==> src/rtl/adc_spi_capture.sv <==
// rtl/adc_spi_capture.sv - multi-channel SPI ADC frame capture with single-shot and continuous modes
//
// Ports:
//   clk        in   single clock, rising edge
//   rst        in   synchronous active-high reset
//   start      in   single-shot conversion request (honoured only when idle)
//   cont_en    in   continuous conversion enable
//   sdo        in   [NUM_CH] serial data, one line per ADC
//   cs_n       out  shared chip select, active low
//   sck        out  shared serial clock, idles high
//   data       out  [NUM_CH*DATA_W] results, channel c at [c*DATA_W +: DATA_W]
//   data_valid out  one-cycle pulse when data updates
//   busy       out  high whenever not idle
//   overrun    out  one-cycle pulse for a dropped start
module adc_spi_capture #(
    parameter int NUM_CH    = 1,
    parameter int DATA_W    = 12,
    parameter int FRAME_LEN = 16,
    parameter int LEAD_BITS = 2,
    parameter int CLK_DIV   = 1,
    parameter int QUIET_CYC = 2
) (
    input  logic                       clk,
    input  logic                       rst,
    input  logic                       start,
    input  logic                       cont_en,
    input  logic [NUM_CH-1:0]          sdo,
    output logic                       cs_n,
    output logic                       sck,
    output logic [NUM_CH*DATA_W-1:0]   data,
    output logic                       data_valid,
    output logic                       busy,
    output logic                       overrun
);

    localparam int BIT_W = $clog2(FRAME_LEN + 1);
    localparam int DIV_W = (CLK_DIV > 1) ? $clog2(CLK_DIV) : 1;
    localparam int QC_W  = (QUIET_CYC > 1) ? $clog2(QUIET_CYC) : 1;

    typedef enum logic [1:0] {
        IDLE  = 2'd0,
        FRAME = 2'd1,
        QUIET = 2'd2
    } state_t;

    state_t                     state;
    state_t                     state_d;
    logic [DIV_W-1:0]           div_cnt;
    logic [BIT_W-1:0]           bit_cnt;
    logic [QC_W-1:0]            q_cnt;
    logic [NUM_CH*DATA_W-1:0]   shreg;
    logic                       sck_q;
    logic                       toggle;
    logic                       fall;
    logic                       frame_end;
    logic                       quiet_end;
    logic                       capture;

    always_comb begin
        toggle    = (state == FRAME) && (div_cnt == DIV_W'(CLK_DIV - 1));
        fall      = toggle && sck_q;
        // After the last falling edge bit_cnt equals FRAME_LEN; the rising
        // toggle that follows closes the frame so it ends with sck high.
        frame_end = toggle && !sck_q && (bit_cnt == BIT_W'(FRAME_LEN));
        quiet_end = (state == QUIET) && (q_cnt == QC_W'(QUIET_CYC - 1));
        capture   = fall && (bit_cnt >= BIT_W'(LEAD_BITS))
                         && (bit_cnt <  BIT_W'(LEAD_BITS + DATA_W));

        state_d = state;
        case (state)
            IDLE:    if (start || cont_en) state_d = FRAME;
            FRAME:   if (frame_end)        state_d = QUIET;
            QUIET:   if (quiet_end)        state_d = cont_en ? FRAME : IDLE;
            default:                       state_d = IDLE;
        endcase

        cs_n = (state != FRAME);
        busy = (state != IDLE);
        sck  = sck_q;
    end

    always_ff @(posedge clk) begin
        if (rst) begin
            state      <= IDLE;
            sck_q      <= 1'b1;
            div_cnt    <= '0;
            bit_cnt    <= '0;
            q_cnt      <= '0;
            shreg      <= '0;
            data       <= '0;
            data_valid <= 1'b0;
            overrun    <= 1'b0;
        end else begin
            state      <= state_d;
            data_valid <= frame_end;
            // A start seen outside IDLE is dropped unless continuous mode
            // already keeps the converter running.
            overrun    <= start && !cont_en && (state != IDLE);

            if (frame_end) data <= shreg;

            // Counters sit at zero outside FRAME so every frame starts clean.
            if (state != FRAME) begin
                sck_q   <= 1'b1;
                div_cnt <= '0;
                bit_cnt <= '0;
            end else if (toggle) begin
                sck_q   <= ~sck_q;
                div_cnt <= '0;
                if (sck_q) bit_cnt <= bit_cnt + 1'b1;
            end else begin
                div_cnt <= div_cnt + 1'b1;
            end

            if ((state == QUIET) && !quiet_end) q_cnt <= q_cnt + 1'b1;
            else                                q_cnt <= '0;

            if (capture) begin
                for (int c = 0; c < NUM_CH; c++) begin
                    shreg[c*DATA_W +: DATA_W] <= {shreg[c*DATA_W +: DATA_W-1], sdo[c]};
                end
            end
        end
    end

endmodule
==> config.mk <==
export PLATFORM = ihp-sg13g2
export DESIGN_NAME = adc_spi_capture
export DESIGN_NICKNAME = d
export VERILOG_FILES = /design/src/rtl/adc_spi_capture.sv
export SDC_FILE = /design/constraint.sdc
export NUM_CORES = 1
export LEC_CHECK = 0
export ABC_CLOCK_PERIOD_IN_PS = 2000
export BUFFER_PORTS_ARGS = -buffer_cell sg13g2_buf_4
export CAP_MARGIN = 20
export CORE_AREA = 18 18 93 96
export DETAILED_ROUTE_END_ITERATION = 12
export DIE_AREA = 0 0 111 114
export PLACE_DENSITY = 0.75
export SETUP_SLACK_MARGIN = 0.2
export SLEW_MARGIN = 0
export SYNTH_ARGS = -nofsm -noshare
export SYNTH_HDL_FRONTEND = slang
export SYNTH_SLANG_ARGS = --single-unit
==> constraint.sdc <==
create_clock -name clk -period 2 [get_ports clk]
set_input_delay 0.5 -clock clk [delete_from_list [all_inputs] [get_ports clk]]
set_output_delay 0.5 -clock clk [all_outputs]
set_load 0.05 [all_outputs]
==> impl_results.md, run 1 <==
* Max-fanout violation count at 0
* Sequential area share after synthesis at 59.74%
* Top-Level Pins at 22
* Simple logic cell fraction of the synthesized area at 17.89%
* 1st-pass router iterations at 4
* Routed WL at 4154 um
* CTS Buf Count at 9
* Fillers at 278
* Syn Inst Count at 136
* Detail Placement HPWL at 3219 um
* Die Wd at 111 um
* GRT Util Overall at 4.962%
* Die area at 12650 um2
* Top-area cell type share of the netlist area at 59.74%
* Fin crit period at 1484 ps
* Setup bufs post-CTS at 0
* Xor and xnor area share after synthesis at 2.459%
* Fin nets at 210
* DRC Markers at 0
* Mux cell area share after synthesis at 15.06%
* Initial antenna violation count at 0
* Critical path type: register to register
* Startpoint types: register
* Vias post-DR at 1030
* Leak Pwr at 141.6 nW
* Most frequent cells after synthesis: 36 x dfrbpq_1, 27 x nor2b_1, 19 x mux2_1, 8 x nor2_1
* TritonCTS clock tree: built
* H-tree Lvls at 3
* Setup TNS at 0 ps
* Hold Buf Count CTS at 0
* Placed instance area at 3504 um2
* Post-route ant nets at 0
* Placer congestion estimate at 0.4551
* Worst-path clk slew at 40 ps
* Max FO, Critical Path at 8
* Max-cap check violation count at 0
* Worst path required time at 2100 ps
* Post-cts resize count at 0
* Max VDD drop at 0.004226 V
* Root buf cell: buf_4
* Critical Path AT at 1580 ps
* Initial drt markers at 51
* Final hold vios at 0
* Compound-gate portion of the synthesized area at 1.412%
* Final max-slew violation count at 0
* Fmax at 674.1 MHz
* Largest net degree at the start of global routing at 9
* GRT Residual Overflow at 0
* # diodes at 0
* RSZ-0062 raised after global routing: false
* Crit end category: register
* Worst-Skew Late Latency at 220 ps
* Vias in the first global route at 1106
* Rel. slew slack at 85.39%
* Well Taps at 0
* Slew @ Worst Pin at 366.3 ps
* Port Buf Inserts at 21
* CTS max path bufs at 2
* Largest family of logic cells by synthesized area: simple AND/OR/NAND/NOR gates
* Fin crit share at 74.18%
* Syn Area/Cell at 21.71 um2
* Outcome: complete, no violations
* Power consumption at 1.353 mW
* Most used flip-flop cell after synthesis: dfrbpq_1
* Warnings, synthesis at 1
* Area grow syn2layout at 23.85%
* Class of the worst hold path: register to register
* Final core utilization at 65.00%
* Fraction of layout cells with a size suffix above 1 at 20.29%
* Initial Util at 52.48%
* Cell taking the most area after synthesis: dfrbpq_1
* Ranking of synthesized cells by area: dfrbpq_1 60%, mux2_1 12%, nor2b_1 8.3%, mux2_2 3.4%, nor2_1 2.0%
* Post-synthesis cell type count at 30
* Final setup fails at 0
* Row cnt at 20
* Core footprint at 5625 um2
* Hold Slack at 288.0 ps
* Top-count cell post-synth: dfrbpq_1
* PD cells at 370.2 nW/um2
* Mapped cell area at 2952 um2
* Yosys reg bits at 36
* Die Span Y at 114 um
* First-pass GRT wire length at 6652 um
* Average wire per standard cell at 20.07 um
* Clock sinks at 36
* Clock skew at 2.561 ps
* Vias per std cell at 4.976
* Cell area after layout at 3656 um2
==> flip-flops by register name, indices dropped and copies added (netlist names) <==
| register | cells |
|---|---|
| overrun | 1 |
| shreg | 12 |
| sck | 1 |
| bit_cnt | 5 |
| div_cnt | 1 |
| data_valid | 1 |
| state | 2 |
| q_cnt | 1 |
| data | 12 |
==> final timing paths <==
| path | start | to | slack (ps) | cells after the start |
|---|---|---|---|---|
| max | state[0] | shreg[5] | 520 | 5 |
| min | q_cnt | q_cnt | 290 | 1 |
| max reg2reg | state[0] | shreg[5] | 520 | 5 |
| min reg2reg | q_cnt | q_cnt | 290 | 1 |
==> critical path, stage by stage (launching register included) <==
cell and delay [ps]:
dfrbpq_1 220, nor2b_2 210, and2_2 160, nand4_1 310, buf_1 270, mux2_1 190
==> cell type report <==
class,instances,area [um2],area share [%]
repair buffers,28,357.4,9.777
clock buffers,9,130.6,3.573
flip-flops and latches,36,1764,48.24
clock inverters,4,21.77,0.5955
tie cells,37,268.5,7.345
multi-input cells,88,1087,29.73
inverters,5,27.22,0.7444
==> where the power goes <==
part	internal, mW	switching, mW
clock network	0.171	0.164
registers	0.973	0.00241
logic	0.0154	0.0283
total	1.16	0.194
==> through the flow <==
stage | instances | setup slack [ps]
after floorplan | 171 | 720.9
after global placement | 194 | 542.4
after detailed placement | 194 | 514.6
after CTS | 207 | 490.3
after global routing | 207 | 396.7
final | 207 | 516.5
==> cell families (layout without fill, tap and decap cells) <==
group                  count (synthesis)  in the layout
flip-flops                            36             36
AND/OR/NAND/NOR                       55             55
XOR/XNOR                               5              5
buffers and inverters                 10             46
multiplexers                          24             24
other                                  2             37
AO/OA/AOI/OAI                          4              4
==> layout by cell type (no fill, tap or decap), drive strengths merged, types with 3 or more instances in the layout <==
master / instances
nor2b: 28
xor2: 3
inv: 9
buf: 37
mux2: 24
dfrbpq: 36
nand4: 3
nor2: 8
tiehi: 36
nand3: 3
==> routing by layer <==
layer / vias up / track usage, % / share of wire (%) / wire, um
Metal5: - / 0 / 0 / 0
Metal4: 0 / 0 / 0.55 / 23
Metal3: 7 / 6.767 / 40 / 1648
Metal2: 439 / 14.21 / 60 / 2482
Metal1: 584 / - / - / -
(Power assumes the default switching activity.)
==> run 2, diff against run 1 <==
Settings changed: ABC_CLOCK_PERIOD_IN_PS 2000 to 1470.
Clock period 2 ns to 1.47 ns, I/O delays scaled along.
==> impl_results.md, run 2 (synthesized netlist as in run 1, its figures left out) <==
* Multi-input logic area at 1090 um2
* RSZ-0062 raised after global routing: false
* Crit end category: output port
* Placed instance area at 3520 um2
* Setup TNS at 0 ps
* Root buf cell: buf_4
* Routed WL at 4202 um
* Vias per std cell at 4.891
* Die Wd at 111 um
* Final hold vios at 0
* Gate power share at 3.4%
* Hold Buf Count CTS at 0
* Detail Placement HPWL at 3236 um
* Max FO, Critical Path at 8
* Fraction of layout cells with a size suffix above 1 at 20.85%
* Crit path cell chain: nor2b_2 -> inv_1 -> buf_4
* Worst-path clk slew at 40 ps
* Initial Util at 52.48%
* Critical path type: register to output port
* CP peak stage delay at 220 ps
* Top-Level Pins at 22
* DRC Markers at 0
* Max VDD drop at 0.003704 V
* Pre-CTS setup slack at 217.4 ps
* Vias post-DR at 1032
* Worst-Skew Late Latency at 220 ps
* Average wire per standard cell at 19.91 um
* H-tree Lvls at 3
* Post-route ant nets at 0
* Fillers at 274
* P_int at 1.578 mW
* Reg power frac at 72.1%
* CP top delay family: flip-flops
* Leak Pwr at 141.4 nW
* First-pass GRT wire length at 6868 um
* CTS max path bufs at 2
* PD cells at 499.0 nW/um2
* Fmax at 833.1 MHz
* Placer congestion estimate at 0.4591
* Clock skew at 2.689 ps
* Clock sinks at 36
* Most frequent cells in the layout: 36 x dfrbpq_1, 36 x tiehi, 30 x buf_4
* Fin crit share at 81.66%
* Area grow syn2layout at 25.02%
* Largest net degree at the start of global routing at 9
* Final max-slew violation count at 0
* Startpoint types: register
* Metal4 WL at 0 um
* GRT Util Overall at 5.120%
* Final setup fails at 0
* Metal2 WL at 2551 um
* Port Buf Inserts at 21
* Fin worst setup slack at 269.6 ps
* Max-cap check violation count at 0
* CP max-delay cell: dfrbpq_1
* Cell area after layout at 3690 um2
* TritonCTS clock tree: built
* Initial drt markers at 43
* Power share of the clock group at 24.6%
* Initial antenna violation count at 0
* Core footprint at 5625 um2
* Die Span Y at 114 um
* NetSw at 262.8 uW
* Row cnt at 20
* GRT Residual Overflow at 0
* Worst path required time at 1100 ps
* # diodes at 0
* Metal3 routed WL at 1650 um
* Buf+Inv Stages, Crit Path at 2
* Biggest regs: data x12, shreg x12, bit_cnt x5
* 1st-pass router iterations at 4
* Well Taps at 0
* Fin crit period at 1200 ps
* CTS Buf Count at 9
* Reg area at 1764 um2
* Max-fanout violation count at 0
* Critical Path AT at 830 ps
* Vias in the first global route at 1146
* Class of the worst hold path: register to register
* Outcome: complete, no violations
* Slew @ Worst Pin at 197.5 ps
* Fin nets at 214
* Rel. slew slack at 92.12%
* Sw Ratio at 14.27%
* Die area at 12650 um2
==> run 2: cell count changes in the layout (fill, tap and decap cells not counted), sizes merged <==
cell / delta
buf: +4
==> run 2: cell type report <==
type	count	share of cell area, %
Clock inverter	4	0.5900
Inverter	5	0.7375
Clock buffer	9	3.540
Sequential cell	36	47.79
Timing Repair Buffer	32	10.52
Tie cell	37	7.276
Multi-Input combinational cell	88	29.55
==> run 2: worst reg2reg max path: stages, from the launching register on <==
cell and delay [ps]:
dfrbpq_1 220, nor2b_2 200, nand2b_2 80, nor4_2 140, buf_1 210, mux2_1 200
==> run 2: power by group through the flow <==
stage / sequential [mW] / clock, mW / combinational, mW
after floorplan: 1.34 / 0 / 0.0380
after global placement: 1.34 / 0 / 0.0588
after detailed placement: 1.34 / 0 / 0.0592
after global routing: 1.33 / 0.505 / 0.0694
final: 1.33 / 0.452 / 0.0621
after CTS: 1.33 / 0.464 / 0.0594
==> run 2: final timing paths <==
kind	from	endpoint	slack [ps]	cells past startpoint
worst min-delay path	q_cnt	q_cnt	290	1
worst max register to register	state[0]	data[10]	310	5
worst max-delay path	state[0]	cs_n	270	3
worst min register to register	q_cnt	q_cnt	290	1
==> run 2: what timing repair did <==
| action | in CTS | in global routing |
|---|---|---|
| resized for setup | 0 | 2 |
| setup buffers | 0 | 2 |
| setup endpoints to repair | 0 | 18 |
==> run 2: per-stage QoR <==
stage	hold slack, ps	instances	power [mW]	util [%]
floorplan	246.7	171	1.382	-
global placement	265.0	196	1.401	62.58
detailed placement	283.2	196	1.401	62.58
CTS	295.4	209	1.850	65.29
global route	287.2	211	1.900	65.61
finish	286.9	211	1.841	65.61
==> run 2: routing by layer <==
metal   vias to the layer above  part of all wire (%)  track usage, %
Metal5                        -                     0               0
Metal4                        0                     0               0
Metal3                        0                    39           6.995
Metal2                      437                    61           14.64
Metal1                      595                     -               -
==> run 3, diff against run 2 <==
Settings changed: ABC_CLOCK_PERIOD_IN_PS 1470 to 1200.
Clock period 1.47 ns to 1.2 ns, I/O delays scaled along.
==> impl_results.md, run 3 (synthesized netlist as in run 1, its figures left out) <==
* Pre-CTS setup slack at 70.44 ps
* Hold Slack at 239.9 ps
* Biggest regs: data x12, shreg x12, bit_cnt x5
* CP max-delay cell: nor4_2
* First-pass GRT wire length at 7012 um
* Vias post-DR at 1107
* Fin crit share at 91.51%
* Row cnt at 20
* Final hold vios at 0
* Vias per std cell at 5.032
* 1st-pass router iterations at 4
* Cell area after layout at 3896 um2
* Clock sinks at 36
* CTS max path bufs at 2
* Class of the worst hold path: input pin to register
* RSZ-0062 raised after global routing: true
* Largest net degree at the start of global routing at 9
* Placed cells at 197
* Metal4 WL at 60 um
* Leak Pwr at 129.4 nW
* Post-route ant nets at 0
* Max VDD drop at 0.004362 V
* Crit path cell chain: nor2_2 -> nand3b_1 -> nor4_2 -> buf_8 -> mux2_2
* Root buf cell: buf_4
* Fin nets at 220
* Detail Placement HPWL at 3182 um
* Initial antenna violation count at 0
* Metal2 WL at 2711 um
* Vias in the first global route at 1202
* Setup TNS at 0 ps
* Worst-path clk slew at 40 ps
* Final max-slew violation count at 0
* Max-cap check violation count at 0
* DRC Markers at 0
* Max FO, Critical Path at 7
* Most common cell after layout, fill and taps aside: tiehi
* Well Taps at 0
* Critical path type: register to register
* Fraction of layout cells with a size suffix above 1 at 25.45%
* Slew @ Worst Pin at 227.1 ps
* PD cells at 598.1 nW/um2
* Die Span Y at 114 um
* Max-fanout violation count at 0
* Worst path required time at 1300 ps
* Routed WL at 4540 um
* CTS Buf Count at 9
* Die area at 12650 um2
* Placed instance area at 3542 um2
* Fin worst setup slack at 101.9 ps
* Worst-Skew Late Latency at 220 ps
* Top-Level Pins at 22
* Most frequent cells in the layout: 36 x tiehi, 32 x dfrbpq_1, 29 x buf_4
* Port Buf Inserts at 21
* TritonCTS clock tree: built
* Initial Util at 52.48%
* Layout Cells excl Fill at 220
* Clock skew at 5.690 ps
* Fmax at 910.7 MHz
* GRT Residual Overflow at 0
* Final core utilization at 69.26%
* Average wire per standard cell at 20.64 um
* Placer congestion estimate at 0.4707
* Rel. slew slack at 90.94%
* Hold Buf Count CTS at 0
* Final setup fails at 0
* H-tree Lvls at 3
* Crit end category: register
* GRT Util Overall at 5.203%
* Critical Path AT at 1200 ps
* Initial drt markers at 54
* # diodes at 0
* Fin crit period at 1098 ps
* Power consumption at 2.330 mW
* Startpoint types: register
* Die Wd at 111 um
* Area grow syn2layout at 31.96%
* CP peak stage delay at 230 ps
* Metal3 routed WL at 1769 um
* Core footprint at 5625 um2
* Outcome: complete, no violations
## run 3: cell count changes in the layout (fill, tap and decap cells not counted), sizes merged
cell | previous run | this run
buf | 41 | 50
## run 3: repair_timing
item	4_1_cts	5_1_grt
endpoints found under the setup margin	27	34
setup buffers	7	0
gates cloned	0	0
pin swaps	1	3
gates resized for setup	12	7
## run 3: layer usage
layer / track usage [%] / up-vias / part of all wire [%]
Metal1: - / 607 / -
Metal2: 14.56 / 488 / 60
Metal3: 7.336 / 12 / 39
Metal4: 0 / 0 / 1.3
Metal5: 0 / - / 0
## run 3: final cells by class
class                   count  area (um2)
flip-flops and latches     36        1771
fillers                   282        1729
multi-input cells          88        1098
repair buffers             38       544.3
tie cells                  37       268.5
clock buffers              12       152.4
inverters                   5       39.92
clock inverters             4       21.77
## run 3: report_power, final
group          internal (mW)  switching, mW
Clock                  0.313          0.293
Sequential              1.62        0.00375
Combinational         0.0412         0.0566
Total                   1.98          0.354
## run 3: path summary, 6_finish.rpt
check,from,end,slack (ps),depth (start not counted)
min reg2reg,q_cnt,q_cnt,270,1
min,start,overrun,240,2
max,bit_cnt[2],data[1],100,5
max reg2reg,bit_cnt[2],data[1],100,5
## run 3: critical path: cells and delay by family, from the launching register on
kind	cells	cell delay (ps)
flip-flops	1	210
multiplexers	1	180
AND/OR/NAND/NOR	3	430
buffers and inverters	1	150
